Note: the PDK is modified. The flow below ran on IHP SG13G2 with a modified .lib file, in which the cells' delays, pin capacitances and power were randomly rescaled. The results are therefore not those of the original IHP SG13G2. The other PDK files (.lef, .gds, wire RC) are unchanged.

**src/rtl/fifo_wr_arbiter_if.sv**
```systemverilog
// Requester streams and FIFO write port shared by the round-robin write arbiter.
interface fifo_wr_arbiter_if #(
    parameter int DATA_WIDTH = 8,
    parameter int NUM_REQ    = 4
);
    localparam int ID_W = $clog2(NUM_REQ);

    logic [NUM_REQ-1:0]            req_valid;
    logic [NUM_REQ*DATA_WIDTH-1:0] req_data;
    logic [NUM_REQ-1:0]            req_last;
    logic [NUM_REQ-1:0]            req_ready;
    logic                          fifo_wr_en;
    logic [ID_W+DATA_WIDTH-1:0]    fifo_din;
    logic                          fifo_full;
    logic                          fifo_overflow;

    modport slave (
        input  req_valid, req_data, req_last, fifo_full, fifo_overflow,
        output req_ready, fifo_wr_en, fifo_din
    );

    modport master (
        output req_valid, req_data, req_last, fifo_full, fifo_overflow,
        input  req_ready, fifo_wr_en, fifo_din
    );
endinterface

```
**src/rtl/fifo_wr_arbiter.sv**
```systemverilog
// Round-robin arbiter sharing one FIFO write port among NUM_REQ valid/ready streams,
// granting bounded bursts and tagging every written word with its source ID.
module fifo_wr_arbiter #(
    parameter  int DATA_WIDTH = 8,
    parameter  int NUM_REQ    = 4,
    parameter  int MAX_BURST  = 4,
    localparam int ID_W       = $clog2(NUM_REQ)
) (
    input  logic            clk,
    input  logic            rst_n,
    fifo_wr_arbiter_if.slave bus,
    output logic [ID_W-1:0] grant_id,
    output logic            busy,
    output logic            err_overflow,
    input  logic            err_clr
);
    localparam int CNT_W = $clog2(MAX_BURST) + 1;

    typedef enum logic {IDLE, BURST} state_t;

    state_t                state, state_nxt;
    logic [ID_W-1:0]       last_grant;
    logic [CNT_W-1:0]      burst_cnt;
    logic [ID_W-1:0]       pick;
    logic                  any_valid;
    logic [DATA_WIDTH-1:0] data_arr [NUM_REQ];
    logic [DATA_WIDTH-1:0] g_data;
    logic                  g_valid;
    logic                  g_last;
    logic                  beat;
    logic                  burst_end;
    logic                  exit_burst;

    always_comb begin
        for (int i = 0; i < NUM_REQ; i++) begin
            data_arr[i] = bus.req_data[i*DATA_WIDTH +: DATA_WIDTH];
        end
    end

    // Search starts just past the last grant; k == NUM_REQ wraps back onto last_grant itself.
    always_comb begin
        logic [ID_W-1:0] idx;
        logic            found;
        pick  = '0;
        found = 1'b0;
        idx   = '0;
        for (int k = 1; k <= NUM_REQ; k++) begin
            idx = last_grant + ID_W'(k);
            if (!found && bus.req_valid[idx]) begin
                pick  = idx;
                found = 1'b1;
            end
        end
    end

    assign any_valid  = |bus.req_valid;
    assign g_data     = data_arr[grant_id];
    assign g_valid    = bus.req_valid[grant_id];
    assign g_last     = bus.req_last[grant_id];
    assign beat       = (state == BURST) && g_valid && !bus.fifo_full;
    assign burst_end  = beat && (g_last || (burst_cnt == CNT_W'(MAX_BURST - 1)));
    assign exit_burst = (state == BURST) && (!g_valid || burst_end);

    always_ff @(posedge clk or negedge rst_n) begin
        if (!rst_n) begin
            state <= IDLE;
        end else begin
            state <= state_nxt;
        end
    end

    always_comb begin
        state_nxt = state;
        case (state)
            IDLE:    if (any_valid) state_nxt = BURST;
            BURST:   if (exit_burst) state_nxt = IDLE;
            default: state_nxt = IDLE;
        endcase
    end

    // Write side is combinational so the FIFO samples the beat on the same edge.
    always_comb begin
        bus.req_ready  = '0;
        bus.fifo_wr_en = 1'b0;
        bus.fifo_din   = '0;
        busy           = (state == BURST);
        if (state == BURST) begin
            bus.req_ready[grant_id] = !bus.fifo_full;
        end
        if (beat) begin
            bus.fifo_wr_en = 1'b1;
            bus.fifo_din   = {grant_id, g_data};
        end
    end

    always_ff @(posedge clk or negedge rst_n) begin
        if (!rst_n) begin
            grant_id   <= '0;
            last_grant <= ID_W'(NUM_REQ - 1);
            burst_cnt  <= '0;
        end else begin
            if (state == IDLE && any_valid) begin
                grant_id  <= pick;
                burst_cnt <= '0;
            end else if (beat) begin
                burst_cnt <= burst_cnt + CNT_W'(1);
            end
            if (exit_burst) begin
                last_grant <= grant_id;
            end
        end
    end

    // A fresh overflow pulse outranks a clear arriving in the same cycle.
    always_ff @(posedge clk or negedge rst_n) begin
        if (!rst_n) begin
            err_overflow <= 1'b0;
        end else if (bus.fifo_overflow) begin
            err_overflow <= 1'b1;
        end else if (err_clr) begin
            err_overflow <= 1'b0;
        end
    end
endmodule

```
**src/flat_wrapper.sv**
```systemverilog
// flat-port wrapper written by rule: the top's interface ports become plain ports
module fifo_wr_arbiter_flat 
#(
    parameter  int DATA_WIDTH = 8,
    parameter  int NUM_REQ    = 4,
    parameter  int MAX_BURST  = 4,
    localparam int ID_W       = $clog2(NUM_REQ)
)
  (clk, rst_n, grant_id, busy, err_overflow, err_clr, bus_req_valid, bus_req_data, bus_req_last, bus_fifo_full, bus_fifo_overflow, bus_req_ready, bus_fifo_wr_en, bus_fifo_din);
  fifo_wr_arbiter_if #(.DATA_WIDTH(DATA_WIDTH), .NUM_REQ(NUM_REQ)) bus_i ();
  input  logic clk;
  input  logic rst_n;
  output logic [ID_W-1:0] grant_id;
  output logic busy;
  output logic err_overflow;
  input  logic err_clr;
  input wire logic [$bits(bus_i.req_valid)-1:0] bus_req_valid;
  input wire logic [$bits(bus_i.req_data)-1:0] bus_req_data;
  input wire logic [$bits(bus_i.req_last)-1:0] bus_req_last;
  input wire logic [$bits(bus_i.fifo_full)-1:0] bus_fifo_full;
  input wire logic [$bits(bus_i.fifo_overflow)-1:0] bus_fifo_overflow;
  output wire logic [$bits(bus_i.req_ready)-1:0] bus_req_ready;
  output wire logic [$bits(bus_i.fifo_wr_en)-1:0] bus_fifo_wr_en;
  output wire logic [$bits(bus_i.fifo_din)-1:0] bus_fifo_din;
  assign bus_i.req_valid = bus_req_valid;
  assign bus_i.req_data = bus_req_data;
  assign bus_i.req_last = bus_req_last;
  assign bus_i.fifo_full = bus_fifo_full;
  assign bus_i.fifo_overflow = bus_fifo_overflow;
  assign bus_req_ready = bus_i.req_ready;
  assign bus_fifo_wr_en = bus_i.fifo_wr_en;
  assign bus_fifo_din = bus_i.fifo_din;
  fifo_wr_arbiter #(.DATA_WIDTH(DATA_WIDTH), .NUM_REQ(NUM_REQ), .MAX_BURST(MAX_BURST)) u_core (.clk(clk), .rst_n(rst_n), .bus(bus_i), .grant_id(grant_id), .busy(busy), .err_overflow(err_overflow), .err_clr(err_clr));
endmodule
```
**config.mk**
```make
export PLATFORM = ihp-sg13g2
export DESIGN_NAME = fifo_wr_arbiter_flat
export DESIGN_NICKNAME = d
export VERILOG_FILES = /design/src/rtl/fifo_wr_arbiter_if.sv /design/src/rtl/fifo_wr_arbiter.sv /design/src/flat_wrapper.sv
export SDC_FILE = /design/constraint.sdc
export NUM_CORES = 1
export LEC_CHECK = 0
export BUFFER_PORTS_ARGS = -buffer_cell sg13g2_buf_4
export CAP_MARGIN = 15
export CORE_AREA = 18 18 81 84
export CTS_CLUSTER_DIAMETER = 30
export DETAILED_ROUTE_END_ITERATION = 10
export DIE_AREA = 0 0 99 102
export LIB_FILES = /design/modified/sg13g2_stdcell_typ_1p20V_25C.lib
export PLACE_DENSITY = 0.77
export SETUP_SLACK_MARGIN = 0.4
export SLEW_MARGIN = 20
export SYNTH_ARGS = -nofsm -noshare
export SYNTH_HDL_FRONTEND = slang
export SYNTH_SLANG_ARGS = --single-unit
```
**constraint.sdc**
```tcl
create_clock -name clk -period 0.9 [get_ports clk]
set_clock_uncertainty 0.05 [all_clocks]
set_input_delay 0.225 -clock clk [delete_from_list [all_inputs] [get_ports clk]]
set_output_delay 0.225 -clock clk [all_outputs]
set_load 0.01 [all_outputs]
```
**ihp-sg13g2_excerpts/config.mk**
```make
# Excerpt of ihp-sg13g2/config.mk
# The design's config.mk overrides what is set with ?=.
export DONT_USE_CELLS += \
sg13g2_lgcp_1 \
sg13g2_sighold \
sg13g2_slgcp_1 \
sg13g2_dfrbp_2
export CORE_MARGIN ?= 17.5
export PLACE_DENSITY ?= 0.65
export MIN_ROUTING_LAYER    ?= Metal2
export MAX_ROUTING_LAYER    ?= Metal5
```
**ihp-sg13g2_excerpts/tech.lef**
```lef
# Excerpt of ihp-sg13g2/lef/sg13g2_tech.lef
LAYER Metal2
  TYPE ROUTING ;
  DIRECTION VERTICAL ;
  PITCH 0.48 ;
  WIDTH 0.20 ;
END Metal2
LAYER Metal3
  TYPE ROUTING ;
  DIRECTION HORIZONTAL ;
  PITCH 0.42 ;
  WIDTH 0.20 ;
END Metal3
LAYER Metal4
  TYPE ROUTING ;
  DIRECTION VERTICAL ;
  PITCH 0.48 ;
  WIDTH 0.20 ;
END Metal4
LAYER Metal5
  TYPE ROUTING ;
  DIRECTION HORIZONTAL ;
  PITCH 0.42 ;
  WIDTH 0.20 ;
END Metal5
# Excerpt of ihp-sg13g2/lef/sg13g2_stdcell.lef
SITE CoreSite
  CLASS CORE ;
  SIZE 0.48 BY 3.78 ;
END CoreSite
```
**ihp-sg13g2_excerpts/setRC.tcl**
```tcl
# Excerpt of ihp-sg13g2/setRC.tcl
# kohm/um and pF/um, for estimates until the routed wires are extracted.
set_layer_rc -layer Metal2 -resistance 2.53519E-03 -capacitance 1.69121E-04
set_layer_rc -layer Metal3 -resistance 1.54329E-03 -capacitance 1.82832E-04
set_layer_rc -layer Metal4 -resistance 6.31424E-04 -capacitance 1.66454E-04
set_layer_rc -layer Metal5 -resistance 6.84051E-04 -capacitance 8.57431E-05
set_wire_rc -signal -resistance 2.07259E-03 -capacitance 1.73072E-04
set_wire_rc -clock -resistance 2.48603E-03 -capacitance 1.44812E-04
```
**ihp-sg13g2_excerpts/modified/cells.lib**
```liberty
/* Modified .lib (not the original IHP SG13G2 values) */
/* An excerpt, not the whole library; the values are the modified ones that the flow read. It holds,
   for a selection of cell families, the type with the most instances after synthesis of the first
   run. It also covers part of the worst setup path after layout of the first run. Some of that
   path's arcs have their delay table, with only the index points near the path's slews and loads.
   The other tables are samples, cut to their first index points. Other cells, attributes and tables
   are omitted. */
/* /design/modified/sg13g2_stdcell_typ_1p20V_25C.lib (modified) */
library (sg13g2_stdcell_typ_1p20V_25C) {
  delay_model : table_lookup;
  capacitive_load_unit (1,pf);
  leakage_power_unit : "1pW";
  time_unit : "1ns";
  voltage_unit : "1V";
  input_threshold_pct_fall : 50;
  input_threshold_pct_rise : 50;
  nom_voltage : 1.2;
  output_threshold_pct_fall : 50;
  output_threshold_pct_rise : 50;
  slew_lower_threshold_pct_fall : 20;
  slew_lower_threshold_pct_rise : 20;
  slew_upper_threshold_pct_fall : 80;
  slew_upper_threshold_pct_rise : 80;
  power_lut_template (POWER_7x7ds1) {
    variable_1 : input_transition_time;
    variable_2 : total_output_net_capacitance;
  }
  lu_table_template (TIMING_DELAY_7x7ds1) {
    variable_1 : input_net_transition;
    variable_2 : total_output_net_capacitance;
  }
  power_lut_template (passive_POWER_7x1ds1) {
    variable_1 : input_transition_time;
  }
  cell (sg13g2_a22oi_1) {
    area : 10.8486;
    cell_leakage_power : 58.3233;
    pin (Y) {
      direction : "output";
      function : "!((A1*A2)+(B1*B2))";
      timing () {
        related_pin : "A1";
        timing_sense : negative_unate;
        timing_type : combinational;
        cell_rise (TIMING_DELAY_7x7ds1) {
          index_1 ("0.0186, 0.0966, 0.174");
          index_2 ("0.001, 0.0234, 0.039");
          values ( \
            "0.0475863, 0.163284, 0.242652", \
            "0.0721846, 0.192593, 0.27229", \
            "0.0868124, 0.21699, 0.297399" \
          );
        }
      }
    }
    pin (A1) {
      direction : "input";
      capacitance : 0.00356915;
    }
    pin (A2) {
      direction : "input";
      capacitance : 0.00356004;
    }
    pin (B1) {
      direction : "input";
      capacitance : 0.00349355;
    }
    pin (B2) {
      direction : "input";
      capacitance : 0.0034677;
    }
  }
  cell (sg13g2_and2_1) {
    area : 9.072;
    cell_leakage_power : 108.712;
    pin (X) {
      direction : "output";
      function : "(A*B)";
      timing () {
        related_pin : "A";
        timing_sense : positive_unate;
        timing_type : combinational;
        cell_rise (TIMING_DELAY_7x7ds1) {
          index_1 ("0.0186, 0.0966, 0.174");
          index_2 ("0.001, 0.0234");
          values ( \
            "0.0404415, 0.0824", \
            "0.0600772, 0.102629", \
            "0.0729627, 0.116019" \
          );
        }
      }
      internal_power () {
        related_pin : "B";
        rise_power (POWER_7x7ds1) {
          index_1 ("0.0186, 0.0966");
          index_2 ("0.001, 0.0234, 0.039");
          values ( \
            "0.00452938, 0.00476266, 0.00476403", \
            "0.00438648, 0.00459531, 0.00465115" \
          );
        }
      }
    }
    pin (A) {
      direction : "input";
      capacitance : 0.00305107;
    }
    pin (B) {
      direction : "input";
      capacitance : 0.00304334;
    }
  }
  cell (sg13g2_buf_2) {
    area : 9.072;
    pin (X) {
      direction : "output";
      function : "A";
      timing () {
        related_pin : "A";
        timing_sense : positive_unate;
        timing_type : combinational;
        cell_rise (TIMING_DELAY_7x7ds1) {
          index_1 ("0.0186, 0.0966");
          index_2 ("0.001, 0.0468");
          values ( \
            "0.0532649, 0.119892", \
            "0.088833, 0.156487" \
          );
        }
      }
    }
    pin (A) {
      direction : "input";
      capacitance : 0.00259307;
    }
  }
  cell (sg13g2_buf_4) {
    area : 14.5152;
    pin (X) {
      direction : "output";
      function : "A";
      timing () {
        related_pin : "A";
        timing_sense : positive_unate;
        timing_type : combinational;
        cell_rise (TIMING_DELAY_7x7ds1) {
          index_1 ("0.0186, 0.0966, 0.174");
          index_2 ("0.001, 0.0936");
          values ( \
            "0.0673196, 0.139148", \
            "0.106934, 0.179886", \
            "0.134966, 0.210267" \
          );
        }
      }
    }
    pin (A) {
      direction : "input";
      capacitance : 0.00366513;
    }
  }
  cell (sg13g2_buf_8) {
    area : 23.5872;
    cell_leakage_power : 380.98;
    pin (X) {
      direction : "output";
      function : "A";
    }
    pin (A) {
      direction : "input";
      capacitance : 0.00848012;
    }
  }
  cell (sg13g2_dfrbpq_1) {
    area : 48.9888;
    cell_leakage_power : 290.994;
    pin (Q) {
      direction : "output";
      function : "IQ";
      timing () {
        related_pin : "CLK";
        timing_sense : non_unate;
        timing_type : rising_edge;
        cell_rise (TIMING_DELAY_7x7ds1) {
          index_1 ("0.0186, 0.0966, 0.174");
          index_2 ("0.001, 0.0234");
          values ( \
            "0.0797191, 0.112994", \
            "0.0988803, 0.132448", \
            "0.111972, 0.145478" \
          );
        }
      }
    }
    pin (CLK) {
      direction : "input";
      capacitance : 0.00337901;
      internal_power () {
        rise_power (passive_POWER_7x1ds1) {
          index_1 ("0.0186, 0.0966, 0.174");
          values ( \
            "0.00618621, 0.00596988, 0.00598466" \
          );
        }
      }
    }
    pin (D) {
      direction : "input";
      capacitance : 0.00173194;
    }
    pin (RESET_B) {
      direction : "input";
      capacitance : 0.00620573;
    }
    ff (IQ,IQN) {
      clear : "RESET_B'";
      clocked_on : "CLK";
      next_state : "D";
    }
  }
  cell (sg13g2_inv_1) {
    area : 5.4432;
    cell_leakage_power : 36.5419;
    pin (Y) {
      direction : "output";
      function : "!(A)";
    }
    pin (A) {
      direction : "input";
      capacitance : 0.00306817;
    }
  }
  cell (sg13g2_inv_4) {
    area : 10.8864;
    pin (Y) {
      direction : "output";
      function : "!(A)";
      timing () {
        related_pin : "A";
        timing_sense : negative_unate;
        timing_type : combinational;
        cell_rise (TIMING_DELAY_7x7ds1) {
          index_1 ("0.0186, 0.0966");
          index_2 ("0.001, 0.0936");
          values ( \
            "0.0160416, 0.0810332", \
            "0.0298234, 0.121751" \
          );
        }
      }
    }
    pin (A) {
      direction : "input";
      capacitance : 0.0120066;
    }
  }
  cell (sg13g2_mux4_1) {
    area : 38.1024;
    cell_leakage_power : 199.939;
    pin (X) {
      direction : "output";
      function : "(A0*(!S0*!S1))+(A1*(S0*!S1))+(A2*(!S0*S1))+(A3*(S0*S1))";
      timing () {
        related_pin : "A3";
        timing_sense : positive_unate;
        timing_type : combinational;
        cell_rise (TIMING_DELAY_7x7ds1) {
          index_1 ("0.0186, 0.0966, 0.174");
          index_2 ("0.001, 0.0234");
          values ( \
            "0.0705973, 0.111603", \
            "0.0887415, 0.129837", \
            "0.103348, 0.144899" \
          );
        }
      }
      internal_power () {
        related_pin : "S1";
        rise_power (POWER_7x7ds1) {
          index_1 ("0.0186, 0.0966, 0.174");
          index_2 ("0.001, 0.0234, 0.039");
          values ( \
            "0.00386696, 0.00402255, 0.00404631", \
            "0.00401953, 0.00420798, 0.00422036", \
            "0.00416095, 0.00430348, 0.00434092" \
          );
        }
      }
    }
    pin (A0) {
      direction : "input";
      capacitance : 0.0026711;
    }
    pin (A1) {
      direction : "input";
      capacitance : 0.00264935;
    }
    pin (A2) {
      direction : "input";
      capacitance : 0.00266981;
    }
    pin (A3) {
      direction : "input";
      capacitance : 0.0027291;
    }
    pin (S0) {
      direction : "input";
      capacitance : 0.00791883;
    }
    pin (S1) {
      direction : "input";
      capacitance : 0.00481733;
    }
  }
  cell (sg13g2_nand2_2) {
    area : 10.8864;
    pin (Y) {
      direction : "output";
      function : "!(A*B)";
      timing () {
        related_pin : "A";
        timing_sense : negative_unate;
        timing_type : combinational;
        cell_fall (TIMING_DELAY_7x7ds1) {
          index_1 ("0.0186, 0.0966, 0.174");
          index_2 ("0.001, 0.0468");
          values ( \
            "0.0174882, 0.0809468", \
            "0.0306584, 0.107028", \
            "0.0380894, 0.129681" \
          );
        }
      }
    }
    pin (A) {
      direction : "input";
      capacitance : 0.00480879;
    }
    pin (B) {
      direction : "input";
      capacitance : 0.00491329;
    }
  }
  cell (sg13g2_nand3b_1) {
    area : 12.7008;
    cell_leakage_power : 71.2977;
    pin (Y) {
      direction : "output";
      function : "!(!A_N*B*C)";
    }
    pin (A_N) {
      direction : "input";
      capacitance : 0.0019114;
    }
    pin (B) {
      direction : "input";
      capacitance : 0.00255686;
    }
    pin (C) {
      direction : "input";
      capacitance : 0.00257126;
    }
  }
  cell (sg13g2_nor2_1) {
    area : 7.2576;
    cell_leakage_power : 71.3142;
    pin (Y) {
      direction : "output";
      function : "!(A+B)";
      timing () {
        related_pin : "A";
        timing_sense : negative_unate;
        timing_type : combinational;
        cell_rise (TIMING_DELAY_7x7ds1) {
          index_1 ("0.0186, 0.0966, 0.174");
          index_2 ("0.001, 0.0234, 0.039");
          values ( \
            "0.0348168, 0.143521, 0.218038", \
            "0.0544568, 0.169353, 0.24412", \
            "0.0651284, 0.191893, 0.267614" \
          );
        }
      }
    }
    pin (A) {
      direction : "input";
      capacitance : 0.00255417;
    }
    pin (B) {
      direction : "input";
      capacitance : 0.00245201;
    }
  }
  cell (sg13g2_o21ai_1) {
    area : 9.072;
    cell_leakage_power : 56.988;
    pin (Y) {
      direction : "output";
      function : "!((A1+A2)*B1)";
      timing () {
        related_pin : "A1";
        timing_sense : negative_unate;
        timing_type : combinational;
        cell_rise (TIMING_DELAY_7x7ds1) {
          index_1 ("0.0186, 0.0966, 0.174");
          index_2 ("0.001, 0.0234");
          values ( \
            "0.0360944, 0.120759", \
            "0.0514881, 0.138257", \
            "0.0614974, 0.153233" \
          );
        }
      }
    }
    pin (A1) {
      direction : "input";
      capacitance : 0.00293325;
    }
    pin (A2) {
      direction : "input";
      capacitance : 0.00290632;
    }
    pin (B1) {
      direction : "input";
      capacitance : 0.00279238;
    }
  }
  cell (sg13g2_or2_1) {
    area : 9.072;
    cell_leakage_power : 64.3412;
    pin (X) {
      direction : "output";
      function : "(A+B)";
      timing () {
        related_pin : "A";
        timing_sense : positive_unate;
        timing_type : combinational;
        cell_rise (TIMING_DELAY_7x7ds1) {
          index_1 ("0.0186, 0.0966");
          index_2 ("0.001, 0.0234");
          values ( \
            "0.0411477, 0.0893089", \
            "0.0682772, 0.11682" \
          );
        }
      }
    }
    pin (A) {
      direction : "input";
      capacitance : 0.00207375;
    }
    pin (B) {
      direction : "input";
      capacitance : 0.00192958;
    }
  }
  cell (sg13g2_xnor2_1) {
    area : 14.5152;
    cell_leakage_power : 165.552;
    pin (Y) {
      direction : "output";
      function : "!(A^B)";
      timing () {
        related_pin : "A";
        timing_sense : non_unate;
        timing_type : combinational;
        cell_rise (TIMING_DELAY_7x7ds1) {
          index_1 ("0.0186, 0.0966");
          index_2 ("0.001, 0.0234, 0.039");
          values ( \
            "0.0402531, 0.137947, 0.204497", \
            "0.060634, 0.161751, 0.22857" \
          );
        }
      }
    }
    pin (A) {
      direction : "input";
      capacitance : 0.00511583;
    }
    pin (B) {
      direction : "input";
      capacitance : 0.00463036;
    }
  }
}
```
(results with the modified .lib)
-- The excerpt's cells in the synthesized netlist of the first run
- cells by type (cell ; count ; area (um^2)):
    nor2_1 ; 11 ; 79.8
    dfrbpq_1 ; 9 ; 440.9
    mux4_1 ; 9 ; 342.9
    and2_1 ; 9 ; 81.6
    inv_1 ; 7 ; 38.1
    o21ai_1 ; 6 ; 54.4
    buf_8 ; 3 ; 70.8
    a22oi_1 ; 3 ; 32.5
    nand3b_1 ; 2 ; 25.4
    nand2_2 ; 2 ; 21.8
    buf_4 ; 1 ; 14.5
    xnor2_1 ; 1 ; 14.5
    inv_4 ; 1 ; 10.9
    buf_2 ; 1 ; 9.1
    or2_1 ; 1 ; 9.1
    other types (10) ; 21 ; 228.6
    total ; 87 ; 1475.0

-- Slew, load and delay along the final worst setup path of the first run
Loads are pin plus wire capacitance. Wire resistance can move a delay away from a plain table lookup.
- path type: input port to output port
- arrival at the input port: 0.2250 ns
- arcs (cell ; arc ; transitions ; input wire delay (ns) ; slew at the input (ns) ; output load (pF) ; arc delay (ns)):
    buf_4 ; A->X ; rise->rise ; 0.0000 ; 0.0001 ; 0.0130 ; 0.0672
    mux4_1 ; A3->X ; rise->rise ; 0.0000 ; 0.0277 ; 0.0103 ; 0.0896
    nand2_2 ; A->Y ; rise->fall ; 0.0001 ; 0.0312 ; 0.0151 ; 0.0398
    inv_4 ; A->Y ; fall->rise ; 0.0001 ; 0.0357 ; 0.0223 ; 0.0352
    buf_2 ; A->X ; rise->rise ; 0.0002 ; 0.0307 ; 0.0104 ; 0.0724
    and2_1 ; A->X ; rise->rise ; 0.0001 ; 0.0308 ; 0.0050 ; 0.0511
    buf_4 ; A->X ; rise->rise ; 0.0000 ; 0.0205 ; 0.0134 ; 0.0778
- data arrival time: 0.6589 ns
- required time: 0.6250 ns
- path slack: -0.0339 ns

(results with the modified .lib)
==> results of run 1 <==
-- cells in the final DEF (no fill, tap or decap), drive strengths merged, types with 2 or more instances in the layout --
cell type  count
buf           98
mux2           3
inv            8
nand3b         2
a21oi          3
dfrbpq         9
a22oi          3
nor2          11
and2           9
nor3           3
nor2b          4
nand2          4
mux4           9
o21ai          6
a21o           2
-- layer usage --
layer | wire, µm | GRT usage, % | vias up
Metal1 | - | - | 514
Metal2 | 2740 | 18.6 | 419
Metal3 | 2190 | 9.51 | 13
Metal4 | 71 | 0 | 0
Metal5 | 0 | 0 | -
-- critical path, stage by stage --
cell	delay [ns]
buf_4	0.07
mux4_1	0.09
nand2_2	0.04
inv_4	0.04
buf_2	0.07
and2_1	0.05
buf_4	0.08
-- sequential cells by signal (all words and copies together) (netlist names) --
| signal | count |
|---|---|
| u_core.burst_cnt | 3 |
| u_core.busy | 1 |
| u_core.err_overflow | 1 |
| u_core.grant_id | 2 |
| u_core.last_grant | 2 |
-- kinds of logic after synthesis --
group | Yosys count
and+or+nand+nor | 37
xor gates and xnor gates | 1
buffers and inverters | 13
muxes | 12
DFF | 9
AOI/OAI and AO/OA | 15
-- synthesized netlist by cell type, drive strengths merged --
cell    number  share of area [%]
a21o         2                1.7
a21oi        3                1.8
a221oi       1               0.98
a22oi        3                2.2
and2         9                5.5
buf          5                6.4
dfrbpq       9                 30
inv          8                3.3
mux2         3                3.7
mux4         9                 23
nand2        4                2.5
nand2b       1               0.62
nand3        1               0.62
nand3b       2                1.7
nand4        1               0.74
nor2        11                5.4
nor2b        4                2.5
nor3         3                1.8
o21ai        6                3.7
or2          1               0.62
xnor2        1               0.98
-- cell type report --
| cell class | instances | area [µm²] |
|---|---|---|
| flip-flops and latches | 9 | 448 |
| fillers | 155 | 996 |
| clock buffers | 4 | 41.7 |
| multi-input cells | 65 | 951 |
| inverters | 8 | 52.6 |
| repair buffers | 94 | 1520 |
-- through the flow --
stage	setup slack, ns	instances	power (mW)
final	-0.0339	180	2.50
after global routing	-0.0766	180	2.66
after floorplan	0.115	87	1.31
after global placement	-0.0209	161	1.74
after detailed placement	-0.0357	161	1.78
after CTS	-0.0325	174	2.38
-- power by group --
| part | internal, mW | switching (mW) |
|---|---|---|
| combinational | 1.07 | 0.700 |
| sequential | 0.418 | 0.107 |
| clock | 0.103 | 0.101 |
-- final timing paths --
check / start / end / slack, ns / cells past startpoint
min in group asynchronous: rst_n / u_core.err_overflow / 0.14 / 1
hold reg to reg: u_core.burst_cnt[2] / u_core.burst_cnt[2] / 0.10 / 1
hold / removal: u_core.burst_cnt[2] / u_core.burst_cnt[2] / 0.10 / 1
max in group asynchronous: rst_n / u_core.burst_cnt[1] / 0.49 / 2
setup / recovery: bus_req_valid[3] / bus_fifo_din[3] / -0.03 / 7
setup reg to reg: u_core.grant_id[0] / u_core.last_grant[0] / 0.15 / 7
-- timing repair --
action / in CTS / in global routing
setup buffers: 9 / 6
resized for setup: 41 / 10
pin swaps: 5 / 7
endpoints found under the setup margin: 27 / 27
==> summary.txt, run 1 <==
Outcome
  – Outcome: finished with violations
  – Failing checks: setup timing

Clock tree
  – CTS tree: built
  – Htree depth: 1
  – Maximum clock path buffer count: 2
  – Post-CTS Hold Buffers: 0
  – Clock sinks: 9
  – Clock Latency Late Sink: approximately 0.15 ns
  – Clk slew on worst S/H paths: 0.06 ns
  – Total CTS buffers: 3
  – Root Buffer: buf_2

Setup path
  – Worst EP arrival: ~0.66 ns
  – Startpoint Class: input port
  – Crit path capture type: primary output
  – Worst Path Class, Setup: input port to primary output
  – Crit-path max FO: 4
  – Worst Path Required: just over 0.6 ns

Timing
  – Max-fanout violation count: 0
  – Highest clock rate: 1070 MHz
  – Final Critical Period: 0.934 ns
  – Hold Worst Slack: ~0.10 ns
  – Post-route setup slack: -0.0339 ns
  – Period utilization: 104%
  – Least-Margin Pin Slew: about 0.14 ns
  – Final Hold Fails: 0
  – Setup TNS: -0.258 ns
  – RSZ-0062 raised after global routing: true
  – Final setup violation count: 10
  – Final Slew Violations: 0
  – Slew Limit Headroom: between 90% and 100%

Global routing
  – Initial antenna violation count: 0
  – Global-route wire length before repair: 7.35 mm
  – Largest net degree at the start of global routing: 9
  – Gr usage total: 6.80%
  – Grt ovf: 0
  – Vias in the first global route: between 900 and 1,000

Cells and area
  – Nets@finish: around 230
  – Core Util, Final: ~75%
  – Share of post-route cells with drive strength above 1: 58.3%
  – Finished Cell Area: 3010 µm²
  – Area grow syn2layout: 104%
  – Antenna cell count: 0

Floorplan
  – Die area: 10,100 µm²
  – Core Region: 4010 µm²
  – Die width: slightly below 100 µm
  – Starting density of the core: 36.8%
  – Row cnt: 17
  – I/O Pins: 64
  – N_taps: 0
  – Die Y: 102 µm

Run
  – Max-cap viol count: 0

Routing
  – Vias per cell: 5.26
  – DRT iter0 DRCs: 41
  – Drt pass-1 iters: 4
  – Antenna-violating nets left: 0
  – DRT Wirelength: around 5.0 mm
  – DRC: 0
  – Vias after detailed routing: 946
  – DR WL/cell: 27.8 µm

Power and ir drop
  – Worst vdd ir: 12,100 µV
  – Leakage: 52.8 nW
  – PwrDens: 829 nW/µm²

Synth
  – Mean Syn Cell Area: between 15 and 20 µm²
  – Synthesized area: 1480 µm²
  – Simple-Gate Fraction of Synth Area: 22.0%
  – Syn Nets: 132
  – Mux contribution to synthesized area: between 20% and 30%
  – Sequential area share after synthesis: 29.9%
  – Distinct cell type count after synthesis: 25
  – Cell count after synthesis: between 80 and 90
  – Main combinational cell family by area after synthesis: multiplexers
  – Seq cells post-synth: 9
  – Synth warn: 1
  – Post-synthesis compound-gate area fraction: 10.4%
  – Xor/xnor cell area share of the yosys netlist: less than 1%

Placement
  – IO Port Bufs: 63
  – DP Area: 2470 µm²
  – Hpwl dp: 4.09 mm
  – GP Congestion: 0.473

Worst hold path
  – Hold crit path type: register to register
Power figures use the tool's default switching activity.
==> run 2, diff against run 1 <==
==> constraint.sdc (replaced) <==
create_clock -name clk -period 0.9 [get_ports clk]
set_clock_uncertainty 0.05 [all_clocks]
set_input_delay 0.225 -clock clk [delete_from_list [all_inputs] [get_ports clk]]
set_output_delay 0.225 -clock clk [all_outputs]
set_load 0.05 [all_outputs]
(results with the modified .lib)
==> run 2 against run 1 <==
The flow still finishes with violations (setup timing). Die area did not move. Count of clock-buffer cells in the layout unchanged. Non-clock buffer count is 1 higher. Hold slack better by 0.0029 ns. Sequential cell count stayed put. Fmax down 1.8%. Combinational power increased by 29%. Critical endpoint is now bus_fifo_din[9]. Highest routed layer unchanged.
==> summary.txt, run 2 (same netlist as run 1, synthesis figures left out) <==
Outcome
  – Outcome: finished with violations
  – Failing checks: setup timing

Run
  – Max-cap viol count: 0

Clock tree
  – Htree depth: 1
  – CTS tree: built
  – Root Buffer: buf_2
  – Clock Latency Late Sink: 0.15 ns
  – Clock sinks: 9
  – Clk slew on worst S/H paths: 0.06 ns
  – Total CTS buffers: 3
  – Maximum clock path buffer count: 2
  – Post-CTS Hold Buffers: 0

Cells and area
  – Share of post-route cells with drive strength above 1: between 60% and 70%
  – Non-Filler Instances: roughly 180
  – Most flops, register: u_core.burst_cnt
  – Area grow syn2layout: 121%
  – Max reg flops: 3
  – Antenna cell count: 0
  – Commonest non-fill, non-tap cells in the layout: 45 x buf_4, 26 x buf_8, 13 x buf_1
  – Commonest non-fill, non-tap cell in the layout: buf_4
  – Core Util, Final: 81.4%
  – Top flop regs: u_core.burst_cnt: 3 flops, u_core.grant_id: 2 flops, u_core.last_grant: 2 flops
  – Nets@finish: 227

Timing
  – Period utilization: 106%
  – Least-Margin Pin Slew: 0.155 ns
  – Slew Limit Headroom: 93.8%
  – RSZ-0062 raised after global routing: true
  – Final setup violation count: 15
  – Highest clock rate: 1050 MHz
  – Final Slew Violations: 0
  – Max-fanout violation count: 0
  – Final Critical Period: 0.951 ns
  – Final Hold Fails: 0
  – Post-route setup slack: -0.0514 ns

Floorplan
  – Starting density of the core: 36.8%
  – Die width: 99 µm
  – Die Y: between 100 and 150 µm
  – Core Region: 4010 µm²
  – N_taps: 0
  – Die area: 10,100 µm²
  – Row cnt: 17
  – I/O Pins: 64

Setup path
  – Worst EP arrival: 0.68 ns
  – Worst Path Required: 0.62 ns
  – R2r worst-path depth: 10
  – Crit-path max FO: 5
  – Worst Path Class, Setup: register to primary output
  – Worst Setup EP: bus_fifo_din[9]
  – Worst R2R Start: u_core.grant_id[0]
  – Worst r2r dst: u_core.burst_cnt[0]
  – R2R Setup Slk: 0.03 ns
  – Crit path capture type: primary output
  – Startpoint Class: register
  – Crit path from: u_core.grant_id[0]

Placement
  – Dpl cells: approximately 160
  – Hpwl dp: 4.09 mm
  – Setup slack at placement: -0.0898 ns
  – GP Congestion: 0.524
  – IO Port Bufs: 63

Routing
  – Vias per cell: 5.46
  – DRT Wirelength: 5.65 mm
  – Drt pass-1 iters: 4
  – DR WL/cell: between 30 and 40 µm
  – Antenna-violating nets left: 0
  – DRT iter0 DRCs: 72
  – Vias after detailed routing: around 990
  – DRC: 0

Power and ir drop
  – Leakage: 50.3 nW
  – PwrDens: 933 nW/µm²
  – Worst vdd ir: approximately 19,000 µV
  – Final total power: 3.05 mW

Global routing
  – Initial antenna violation count: 0
  – Largest net degree at the start of global routing: 9
  – Grt ovf: 0
  – Gr usage total: 7.18%
  – Vias in the first global route: 1,025
  – Global-route wire length before repair: 7.67 mm

Worst hold path
  – Hold crit path type: register to register
==> run 2: cell types whose count changed in the layout (fill, tap and decap cells not counted), sizes merged <==
cell  delta
buf      +1
==> run 2: how the worst min path moves through the flow <==
stage                   startpoint                   to  slack (ns)  cells after the start
2_1_floorplan  u_core.burst_cnt[2]  u_core.burst_cnt[2]        0.08                      1
3_3_place_gp   u_core.burst_cnt[2]  u_core.burst_cnt[2]        0.09                      1
3_5_place_dp   u_core.burst_cnt[1]  u_core.burst_cnt[1]        0.09                      1
4_1_cts        u_core.burst_cnt[1]  u_core.burst_cnt[1]        0.10                      1
5_1_grt        u_core.burst_cnt[1]  u_core.burst_cnt[1]        0.11                      1
6_report       u_core.burst_cnt[2]  u_core.burst_cnt[2]        0.10                      1
==> run 2: metal layers <==
metal	up-vias	global-route usage [%]	routed length, µm
Metal5	-	0	0
Metal4	0	0.376	136
Metal3	18	8.70	2030
Metal2	455	21.0	3480
Metal1	515	-	-
==> run 2: repair_timing <==
| item | CTS | global route |
|---|---|---|
| endpoints found under the setup margin | 27 | 27 |
| setup buffers | 8 | 7 |
| resized for setup | 46 | 23 |
| pin swaps | 9 | 7 |
==> run 2: critical path: stages (launching register included) <==
cell,delay (ns)
dfrbpq_2,0.11
mux4_1,0.11
nand2_2,0.05
buf_2,0.09
nor2_2,0.06
buf_8,0.09
==> run 2: area by class of cell <==
class / count / area, µm²
Multi-Input combinational cell: 65 / 974
Clock buffer: 4 / 41.7
Timing Repair Buffer: 95 / 1750
Sequential cell: 9 / 448
Fill cell: 140 / 744
Inverter: 8 / 56.2
==> run 2: through the flow <==
step	setup TNS [ns]	cell area [µm²]	hold slack, ns
CTS	-0.443	3000	0.102
finish	-0.598	3270	0.105
global placement	-0.638	2510	0.0902
global route	-1.29	3270	0.110
floorplan	0	1580	0.0829
detailed placement	-0.804	2510	0.0926
==> run 2: report_power, final <==
group	internal, mW	switching (mW)	total [mW]
combinational	1.23	1.06	2.29
sequential	0.418	0.136	0.554
clock	0.103	0.101	0.204
total	1.75	1.29	3.05
==> run 3, diff against run 2 <==
--- a/config.mk
+++ b/config.mk
@@ -12,7 +12,7 @@
 export DETAILED_ROUTE_END_ITERATION = 10
 export DIE_AREA = 0 0 99 102
 export LIB_FILES = /design/modified/sg13g2_stdcell_typ_1p20V_25C.lib
-export PLACE_DENSITY = 0.77
+export PLACE_DENSITY = 0.71
 export SETUP_SLACK_MARGIN = 0.4
 export SLEW_MARGIN = 20
 export SYNTH_ARGS = -nofsm -noshare
(results with the modified .lib)
==> run 3 against run 2 <==
The flow still finishes with violations (setup timing). Largest cell class unchanged. Fmax shrank 3.9%. Count of clock-buffer cells in the layout unchanged. First-iteration DRC count grew 50%. Utilization fell by 1.4 points.
==> summary.txt, run 3 (same netlist as run 1, synthesis figures left out) <==
Outcome
  – Outcome: finished with violations
  – Failing checks: setup timing

Cells and area
  – Commonest non-fill, non-tap cells in the layout: 46 x buf_4, 24 x buf_8, 11 x buf_1
  – Area grow syn2layout: 118%
  – Nets@finish: roughly 220
  – Max reg flops: 3
  – Antenna cell count: 0
  – Share of post-route cells with drive strength above 1: between 60 and 70%
  – Sequential Area: 448 µm²
  – Multi-input gate area: 965 µm²
  – Commonest non-fill, non-tap cell in the layout: buf_4
  – Fillers: 138
  – Top flop regs: u_core.burst_cnt: 3 flops, u_core.grant_id: 2 flops, u_core.last_grant: 2 flops
  – Most flops, register: u_core.burst_cnt

Setup path
  – Crit path capture type: primary output
  – Crit-path max FO: 3
  – Worst Path Required: 0.62 ns
  – Worst r2r dst: u_core.burst_cnt[0]
  – Critical path's largest stage delay: 0.10 ns
  – R2R Setup Slk: 0.11 ns
  – R2r worst-path depth: 8
  – Worst R2R Start: u_core.grant_id[0]
  – Slowest cell on crit path: mux4_1
  – Worst path cell trace: buf_4 -> mux4_1 -> nand2_2 -> inv_4 -> buf_1 -> and2_2 -> buf_8
  – Startpoint Class: input port
  – Worst EP arrival: approximately 0.7 ns
  – Worst Path Class, Setup: input port to primary output

Floorplan
  – Die area: roughly 10,000 µm²
  – Row cnt: 17
  – N_taps: 0
  – Core Region: ~4000 µm²
  – I/O Pins: 64
  – Die width: slightly below 100 µm
  – Starting density of the core: 36.8%
  – Die Y: 102 µm

Power and ir drop
  – PwrDens: 1020 nW/µm²
  – Leakage: 51.9 nW
  – Final total power: 3.27 mW
  – Worst vdd ir: 17,500 µV

Routing
  – Vias after detailed routing: between 1,000 and 1,500
  – Drt pass-1 iters: 4
  – DRT Wirelength: 5.91 mm
  – Top Metal Used: Metal5
  – Metal3 WL post-DR: 1.80 mm
  – Metal4 wire len: 354 µm
  – Antenna-violating nets left: 0
  – DRC: 0
  – DR WL/cell: 33.2 µm
  – Vias per cell: 6.15
  – Metal2 Routed Length: 3.74 mm
  – DRT iter0 DRCs: 108

Placement
  – GP Congestion: 0.528
  – IO Port Bufs: 63
  – Hpwl dp: 3.93 mm

Clock tree
  – Root Buffer: buf_2
  – Post-CTS Hold Buffers: 0
  – Clock sinks: 9
  – CTS tree: built
  – Total CTS buffers: 3
  – Maximum clock path buffer count: 2
  – Htree depth: 1
  – Clk slew on worst S/H paths: 0.06 ns
  – Clock Latency Late Sink: 0.15 ns

Timing
  – Final setup violation count: 11
  – RSZ-0062 raised after global routing: true
  – Post-route setup slack: -0.0897 ns
  – Final Hold Fails: 0
  – Period utilization: 110%
  – Highest clock rate: 1010 MHz
  – Final Critical Period: 0.990 ns
  – Hold Worst Slack: just over 0.1 ns
  – Final Slew Violations: 0
  – Slew Limit Headroom: a little over nine tenths
  – Least-Margin Pin Slew: 0.149 ns
  – Max-fanout violation count: 0

Worst hold path
  – Hold crit path type: register to register
  – Hold-critical path depth: 1
  – Hold EP: u_core.burst_cnt[1]
  – Worst Hold Launch: u_core.burst_cnt[1]

Global routing
  – Initial antenna violation count: 0
  – Global-route wire length before repair: 7.64 mm
  – Vias in the first global route: 1,019
  – Grt ovf: 0
  – Gr usage total: 7.18%
  – Largest net degree at the start of global routing: 9

Run
  – Max-cap viol count: 0
-- run 3: changes by cell type in the layout (fill, tap and decap cells not counted), sizes merged --
cell / change
buf: -3
-- run 3: layer usage --
metal	vias to the layer above	global-route usage, %
Metal2	525	22.0
Metal3	58	8.10
Metal4	2	0.0470
Metal1	510	-
Metal5	-	0
-- run 3: per-stage QoR --
| step | setup TNS [ns] | instances | cell area (µm²) | utilization, % | worst slack [ns] |
|---|---|---|---|---|---|
| after floorplan | 0 | 87 | 1580 | - | 0.0438 |
| after global placement | -0.531 | 161 | 2530 | 63.2 | -0.0627 |
| after detailed placement | -0.627 | 161 | 2530 | 63.2 | -0.0738 |
| after CTS | -0.447 | 171 | 3060 | 76.2 | -0.0480 |
| after global routing | -1.26 | 178 | 3210 | 80.0 | -0.126 |
| final | -0.758 | 178 | 3210 | 80.0 | -0.0897 |
-- run 3: timing repair --
item / in CTS / in global routing
pin swaps: 11 / 5
endpoints found under the setup margin: 27 / 27
gates resized for setup: 46 / 12
setup buffers: 6 / 7
-- run 3: worst max-delay path: cells and delay by family --
kind | cells | cell delay, ns
buffers and inverters | 4 | 0.27
multiplexers | 1 | 0.10
AND/OR/NAND/NOR | 2 | 0.12
-- run 3: worst max-delay path by stage --
stage	from	end	slack, ns	cells past startpoint
6_report	bus_req_valid[2]	bus_fifo_din[1]	-0.09	7
5_1_grt	u_core.grant_id[0]	bus_fifo_din[1]	-0.13	6
4_1_cts	u_core.grant_id[0]	bus_fifo_din[4]	-0.05	6
3_5_place_dp	bus_req_valid[2]	bus_fifo_din[5]	-0.07	7
3_3_place_gp	bus_req_valid[2]	bus_fifo_din[0]	-0.06	7
2_1_floorplan	u_core.grant_id[0]	bus_fifo_din[0]	0.04	6
-- run 3: area by class of cell --
type	count	share of cell area [%]
repair buffers	92	52.9
multi-input cells	65	30.1
flip-flops and latches	9	14.0
inverters	8	1.75
clock buffers	4	1.30
-- run 3: power breakdown --
part	switching [mW]	internal, mW	total, mW
clock network	0.0968	0.103	0.200
logic	1.11	1.41	2.52
registers	0.133	0.418	0.551
total	1.34	1.93	3.27
